### config.mk
export PLATFORM = asap7
export DESIGN_NAME = regfile_scoreboard
export DESIGN_NICKNAME = d
export VERILOG_FILES = /design/src/rtl/regfile_scoreboard.sv
export SDC_FILE = /design/constraint.sdc
export NUM_CORES = 2
export LEC_CHECK = 0
export BUFFER_PORTS_ARGS = -buffer_cell BUFx3_ASAP7_75t_R
export CAP_MARGIN = 20
export CORE_MARGIN = 2
export CORE_UTILIZATION = 53
export CORNER = WC
export CTS_CLUSTER_DIAMETER = 10
export DETAILED_ROUTE_END_ITERATION = 7
export MAX_ROUTING_LAYER = M5
export PLACE_DENSITY = 0.7
export SLEW_MARGIN = 20
export SYNTH_ARGS = -nofsm -noshare
export SYNTH_HDL_FRONTEND = slang
export SYNTH_SLANG_ARGS = --single-unit
### constraint.sdc
# times in ps, capacitances in fF
create_clock -name clk -period 830 [get_ports clk]
set_clock_uncertainty 5 [all_clocks]
set_input_delay 166 -clock clk [delete_from_list [all_inputs] [get_ports clk]]
set_output_delay 166 -clock clk [all_outputs]
set_load 10 [all_outputs]
### src/rtl/regfile_scoreboard.sv
// Parametrised integer register file with write-to-read bypass, per-register busy
// scoreboard for issue, and a post-reset sweep that zeroes every register.
module regfile_scoreboard #(
    parameter  int unsigned XLEN     = 64,
    parameter  int unsigned NREGS    = 32,
    parameter  int unsigned NRD      = 2,
    parameter  int unsigned ZERO_REG = 1,
    localparam int unsigned AW       = $clog2(NREGS)
) (
    input  logic                clk,
    input  logic                reset,
    output logic                ready,
    input  logic                wr_en,
    input  logic [AW-1:0]       wr_addr,
    input  logic [XLEN-1:0]     wr_data,
    input  logic                rsv_en,
    input  logic [AW-1:0]       rsv_addr,
    input  logic [NRD*AW-1:0]   rd_addr,
    output logic [NRD*XLEN-1:0] rd_data,
    output logic [NRD-1:0]      rd_busy
);

    localparam bit ZR = (ZERO_REG != 0);

    typedef enum logic {
        ST_INIT = 1'b0,
        ST_RUN  = 1'b1
    } state_e;

    state_e            state_q, state_d;
    logic [AW-1:0]     clr_idx_q, clr_idx_d;
    logic [NREGS-1:0]  busy_q, busy_d;
    logic [XLEN-1:0]   regs_q [NREGS];

    logic              mem_we;
    logic [AW-1:0]     mem_waddr;
    logic [XLEN-1:0]   mem_wdata;
    logic              run_c;
    logic              wr_ok_c;
    logic              rsv_ok_c;
    logic [AW-1:0]     rd_idx;

    // Reset holds outputs quiet in the same cycle it is asserted, even though it acts on the next edge.
    assign run_c    = (state_q == ST_RUN) && reset;
    assign ready    = run_c;
    assign wr_ok_c  = wr_en  && !(ZR && (wr_addr  == '0));
    assign rsv_ok_c = rsv_en && !(ZR && (rsv_addr == '0));

    always_ff @(posedge clk) begin
        if (!reset) begin
            state_q   <= ST_INIT;
            clr_idx_q <= '0;
            busy_q    <= '0;
        end else begin
            state_q   <= state_d;
            clr_idx_q <= clr_idx_d;
            busy_q    <= busy_d;
        end
    end

    always_ff @(posedge clk) begin
        if (reset && mem_we) begin
            regs_q[mem_waddr] <= mem_wdata;
        end
    end

    // Next state, sweep write port and scoreboard update; a same-cycle reservation beats the clearing write.
    always_comb begin
        state_d   = state_q;
        clr_idx_d = clr_idx_q;
        busy_d    = busy_q;
        mem_we    = 1'b0;
        mem_waddr = clr_idx_q;
        mem_wdata = '0;
        case (state_q)
            ST_INIT: begin
                mem_we    = 1'b1;
                clr_idx_d = clr_idx_q + AW'(1);
                if (clr_idx_q == AW'(NREGS - 1)) begin
                    state_d = ST_RUN;
                end
            end
            ST_RUN: begin
                if (wr_ok_c) begin
                    mem_we          = 1'b1;
                    mem_waddr       = wr_addr;
                    mem_wdata       = wr_data;
                    busy_d[wr_addr] = 1'b0;
                end
                if (rsv_ok_c) begin
                    busy_d[rsv_addr] = 1'b1;
                end
            end
            default: state_d = ST_INIT;
        endcase
    end

    // Read ports: hardwired zero register, then writeback bypass, then array and scoreboard.
    always_comb begin
        rd_data = '0;
        rd_busy = '0;
        rd_idx  = '0;
        for (int unsigned p = 0; p < NRD; p++) begin
            rd_idx = rd_addr[p*AW +: AW];
            if (run_c && !(ZR && (rd_idx == '0))) begin
                if (wr_en && (wr_addr == rd_idx)) begin
                    rd_data[p*XLEN +: XLEN] = wr_data;
                end else begin
                    rd_data[p*XLEN +: XLEN] = regs_q[rd_idx];
                    rd_busy[p]              = busy_q[rd_idx];
                end
            end
        end
    end

endmodule
Word level (Yosys, flattened, before mapping)

Memories as Yosys holds them, arrays and structs flattened.
Cells that the tools add are included.

Memories: 1
Bits in registers: 38
Output and inout port bits: 131
Memory bits (writable): 2,048

Memories:

| memory | words | bits a word | rd ports | clocked after Yosys merged registers in | write ports | RTL line | source |
|---|---|---|---|---|---|---|---|
| regs_q | 32    | 64          | 2        | 0                                       | 1           | 33       | `logic [XLEN-1:0] regs_q [NREGS];` |

Multiplexer cells: 29
Bitwise gates (word level): 4
$add $sub $neg: 1
$lt $le $gt $ge: 6
Reductions and logical operators: 18
Equality and inequality tests: 3

Operator list:

| cell                | count |
|---|---|
| $mux 64             | 6 |
| $mux 32             | 3 |
| $and 32x32->32      | 1 |
| $not 32->32         | 1 |
| $or 32x32->32       | 1 |
| $lt 5x6->1 const B  | 4 |
| $logic_not 5->1     | 4 |
| $mux 1              | 13 |
| $bmux 1 s5          | 2 |
| $demux 1 s5         | 2 |
| $eq 5x5->1          | 2 |
| $ge 5x1->1 const B  | 2 |
| $logic_and 1x1->1   | 10 |
| $mux 5              | 2 |
| $add 5x1->5 const B | 1 |
| $eq 5x5->1 const B  | 1 |
| $logic_not 1->1     | 4 |
| $pmux 1 s2          | 1 |
| $not 1->1           | 1 |

Longest topological paths before layout

Word-level depth: 10
Mapped depth: 11
Depth with buffers taken out: 6

Least setup slack after synthesis

Ideal clock, no wire load.

Path kind: in2out
From: input rd_addr[5]
To: output rd_busy[1]
Arrival time: 639.8 ps
Stages on the path: 10
Required time: 659.0 ps
Slack: 19.2 ps
Cell sequence: BUFx3 > BUFx2 > BUFx2 > BUFx2 > BUFx2 > AND2x2 > AO21x1 > AOI221x1 > AO221x1 > AND4x1

Longest elaborated chain between the ends: 4
Elaborated cells between the ends (all ways): 9
Those cells by class: eq/ne: 1; mux: 4; reduce/logical: 4

Ends and longest elaborated chain:

| element                                                    | RTL line | source |
|---|---|---|
| start: declaration                                         | 18       | `input logic [NRD*AW-1:0] rd_addr,` |
| $bmux 1 s5, or another cell as far along                   | 110      | `rd_busy[p] = busy_q[rd_idx];` |
| $mux 1 (not written as such), or another cell as far along | 110      |  |
| $mux 1 or $logic_and 1x1->1 (tied branches)                | 106, 105 |  |
| $mux 1 (*)                                                 | 105      | `if (run_c && !(ZR && (rd_idx == '0))) begin` |
| end: declaration                                           | 20       | `output logic [NRD-1:0] rd_busy` |

Mark *: on every way between the ends. The rest lies on a longest branch, timed or not. The select of a mux whose other input is x is not followed.

Worst setup path in the final report

From: input rd_addr[1]
To: output rd_data[46]

Longest elaborated chain between the ends: 4
Elaborated cells between the ends (all ways): 8
Those cells by class: eq/ne: 1; mux: 2; reduce/logical: 4; memory: 1

Ends and longest elaborated chain:

| element                                                               | RTL line | source |
|---|---|---|
| parallel branches: the longest is 3 deep, another holds $mem_v2 32x64 | -        |  |
| $mux 64 (*)                                                           | 105      |  |
| end: declaration                                                      | 19       | `output logic [NRD*XLEN-1:0] rd_data,` |

Every way passes the cells marked *.

==> out/metrics.sh <==
SYNTH_SEQUENTIAL_AREA_RATIO=0.3426
CRITPATHMOSTFREQUENTCELL='BUFx6f'
FIRST_PASS_GRT_WIRE_LENGTH_MM=80.00
ROUTED_WIRELENGTH_MM=57.69
FOOTPRINT_OF_THE_MULTI_INPUT_GATES_UM2=1001
CLOCK_SINKS=2085
FLOPS_LATCHES_SYNTH=2085
ANT_NETS=0
DRV.MAX_CAP_VIOLATION_COUNT=0
CRIT-REG2REG-CAPTURE='regs_q[27][30]'
NNETSFINAL=14830
GRT_START_MAX_NET_PINS=62
WORST_HOLD_PATH_TYPE='input pin to register'
SYNTHDISTINCTLIBCELLS=43
FINALHOLDVIOLCOUNT=0
REMAINING_DRC_ERRORS=0
CRITPATHSLOWESTCELL='OA211x2'
DIE-HEIGHT_UM=61.87
CRIT_CELLS=9
SYNTHARSTFLOPSHARE=0
POST_DRT_WL_PER_CELL_UM=3.727
FLOORPLAN.DIE.WIDTH_UM=61.87
FINALWEIGHTEDCONGESTION=0.6975
MOST_COMMON_FLOP_CELL_MAPPED_BY_YOSYS='DFFHQNx1'
COREAREA_UM2=3323
INSTANCE_COUNT_OF_THE_MAPPED_NETLIST=14720
CTSHTREEMAXLEVEL=4
WORST_EP_REQUIRED_TIME_PS=659
FAILING_CHECKS='negative setup slack'
CTS_HOLD_BUFFERS=0
CTS_MAX_PATH_BUFFERS=4
FF2FF_SETUP_SLACK_PS=139
TOP_CELL_FAMILY_BY_DELAY_ON_THE_CRITICAL_PATH='compound AO/OA/AOI/OAI gates'
MAX_SLEW.WORST_PIN.SLEW_PS=257.3
CTS_TREE='done'
FINAL-SETUP-VIOL-COUNT=29
VDD_DROP_MAX_uV=1993
IO_BUFFERS=218
DIE-AREA_UM2=3828
TIMING.HOLD.WORST_ENDPOINT='busy_q[18]'
LEAKAGE_uW=26.96
ROUTED_VIA_DENSITY=9.446
NUM_IO_PINS=219
DRTPASS1ITERATIONS=8
DETAILROUTE.VIA_COUNT=146200
CTS.CLK_SLEW.WORST_PATHS_PS=21
SLEW_VIOLATIONS=0
WORST_SETUP_PATH_END_KIND='output pin'
INSERTION_DELAY_PS=166
POWERDENSITY_nW_PER_UM2=3236
MAX_FANOUT_ON_CRITICAL_PATH=46
REGISTER_AREA_UM2=608.0
GRT_SETUP_UNREPAIRED='yes'
GR-USAGE-ALL-LAYERS=0.2217
CRITPATHMAXSTAGEDELAY_PS=84
POSTSYNTHNETCOUNT=14810
ANTENNA-DIODE-COUNT=0
DRIVE_GT1_FRAC=0.3846
HOLD_START='reset'
CTS.ROOT.BUFFER_CELL='BUFx16f'
FILL_COUNT=16190
MAX_CLOCK_FREQ_GHz=1.188
SYNTHESIS.AREA_PER_INSTANCE_UM2=0.1206
STATUS='finished, violations left'
SYNTHESIS.YOSYS.WARNINGS=1
FLOORPLAN.INITIALDENSITY=0.5341
FIRST_ITER_VIOLATIONS=4317
FINALHOLDWORSTSLACK_PS=52.24
RELSLEWSLACK=0.1959
PLACEMENTROWS=213
POST-DP-HPWL_MM=38.83
NUMCTSBUFFERS=136
COUNT_OF_BUFFER_AND_INVERTER_CELLS_ON_THE_CRITICAL_PATH=4
FIN_CRIT_SH=1.014
AREA_DELTA_SYNTH_FINAL_PCT=8.240
CRIT_CHAIN='BUFx8, BUFx6f, BUFx6f, OA211x2, OA21x2, OR4x1, AO32x1, AO21x1, BUFx3'
R2R.WORST_PATH.CELLS=9
POST-ROUTE-UTIL=0.5781
TIMING_WORST_SETUP_PATH_TYPE='input pin to output pin'
POWER.TOTAL_uW=6217
CP_DATA_ARRIVAL_TIME_PS=670
SYNTHESIS.AREA_UM2=1775
GRT.OVERFLOW.TOTAL=0
TIMING.RR.START='state_q'
FINAL_CRITICAL_PATH_SETUP_SLACK_PS=-11.46
CRITPATHLAUNCHTYPE='input pin'
FIRST_GLOBAL_VIAS=121700
MINIMUM_PERIOD_IMPLIED_BY_THE_FINAL_WORST_SETUP_SLACK_PS=841.5
TIMING.HOLD.WORST_PATH_DEPTH=2
## what timing repair did
item	CTS	global route
cloned	1	14
resized for setup	134	258
pin swaps	2	21
setup buffers	6	26
endpoints found under the setup margin	101	125
## metal layers
layer | vias to the layer above | routed length [um] | part of all wire | global-route usage
M5 | 0 | 1571 | 0.027 | 0.02678
M3 | 14070 | 27670 | 0.48 | 0.3522
M6 | 0 | 0 | 0 | -
M1 | 50400 | - | - | -
M4 | 1340 | 9744 | 0.17 | 0.04739
M2 | 80410 | 18710 | 0.32 | 0.4002
M7 | - | 0 | 0 | -
## through the flow
step | setup slack (ps) | instances | TNS (ps) | cell area [um^2]
final | -11.46 | 15480 | -99.50 | 1921
after global routing | -2.419 | 15480 | -11.99 | 1921
after floorplan | 19.16 | 14720 | 0 | 1775
after detailed placement | -18.79 | 15190 | -502.8 | 1823
after CTS | -3.605 | 15440 | -17.02 | 1906
after global placement | -15.78 | 15190 | -349.0 | 1823
## synth_stat cells (6+ instances only)
library cell,count,area share
AO221x1,70,0.0058
AO33x2,16,0.0013
NOR2x1,699,0.034
AND2x2,711,0.035
BUFx12f,31,0.0046
AND4x1,117,0.0067
OA22x2,13,0.0011
AOI211x1,55,0.0054
OR4x1,152,0.0087
OR5x1,15,0.00099
OAI21x1,50,0.0033
OR2x2,100,0.0049
DFFHQNx1,2085,0.34
AO32x1,111,0.0073
AO211x2,9,0.0012
BUFx6f,13,0.0011
OA21x2,1593,0.092
AOI21x1,34,0.0022
OA211x2,1456,0.096
AOI22x1,84,0.0069
OR3x1,327,0.016
OA33x2,24,0.0020
BUFx3,226,0.011
NAND2x1,2732,0.13
OA31x2,7,0.00086
AO22x1,33,0.0024
AO21x1,1473,0.073
BUFx2,1345,0.055
AOI221x1,132,0.015
INVx1,887,0.022
AND3x1,89,0.0044
XNOR2x2,6,0.00054
## placed cells by master, fill, tap and decap left out, drive strengths merged, types with 89 or more instances in the layout
cell type / instances
AND2: 711
AND3: 89
AND4: 117
AO21: 1473
AO32: 111
AOI221: 132
BUF: 1701
DFFHQN: 2085
INV: 911
NAND2: 2732
NOR2: 699
OA21: 1593
OA211: 1456
OR2: 100
OR3: 327
OR4: 152
## how the worst max path moves through the flow
stage | from | slack (ps) | to
2_1_floorplan | rd_addr[5] | 19 | rd_busy[1]
3_3_place_gp | rd_addr[5] | -16 | rd_data[100]
3_5_place_dp | rd_addr[6] | -19 | rd_data[105]
4_1_cts | rd_addr[5] | -4 | rd_data[99]
5_1_grt | rd_addr[6] | -2 | rd_data[115]
6_report | rd_addr[1] | -11 | rd_data[46]
## sequential cells by signal, indices dropped and copies added, names as in the netlist
signal and count:
clr_idx_q 5, state_q 1, busy_q 31, regs_q 2048
## cell type report
cell class | instances | area share
Clock buffer | 200 | 0.03622
Clock inverter | 37 | 0.003575
Inverter | 888 | 0.02057
Multi-Input combinational cell | 10130 | 0.5210
Sequential cell | 2085 | 0.3165
Tap cell | 641 | 0.009730
Timing Repair Buffer | 1501 | 0.09243
## kinds of logic after synthesis
| logic type | count (synthesis) | synth area share |
|---|---|---|
| XOR/XNOR | 8 | 0.0007229 |
| flip-flops | 2085 | 0.3426 |
| buffers and inverters | 2504 | 0.09400 |
| AO/OA/AOI/OAI | 5172 | 0.3161 |
| AND/OR/NAND/NOR | 4948 | 0.2466 |
## power by group
group / internal, uW / switching (uW) / leakage, uW / total (uW)
sequential: 2600 / 151 / 6.77 / 2760
clock: 1500 / 917 / 1.61 / 2410
combinational: 562 / 465 / 18.6 / 1050
total: 4660 / 1530 / 27.0 / 6220
Power figures use the tool's default switching activity.
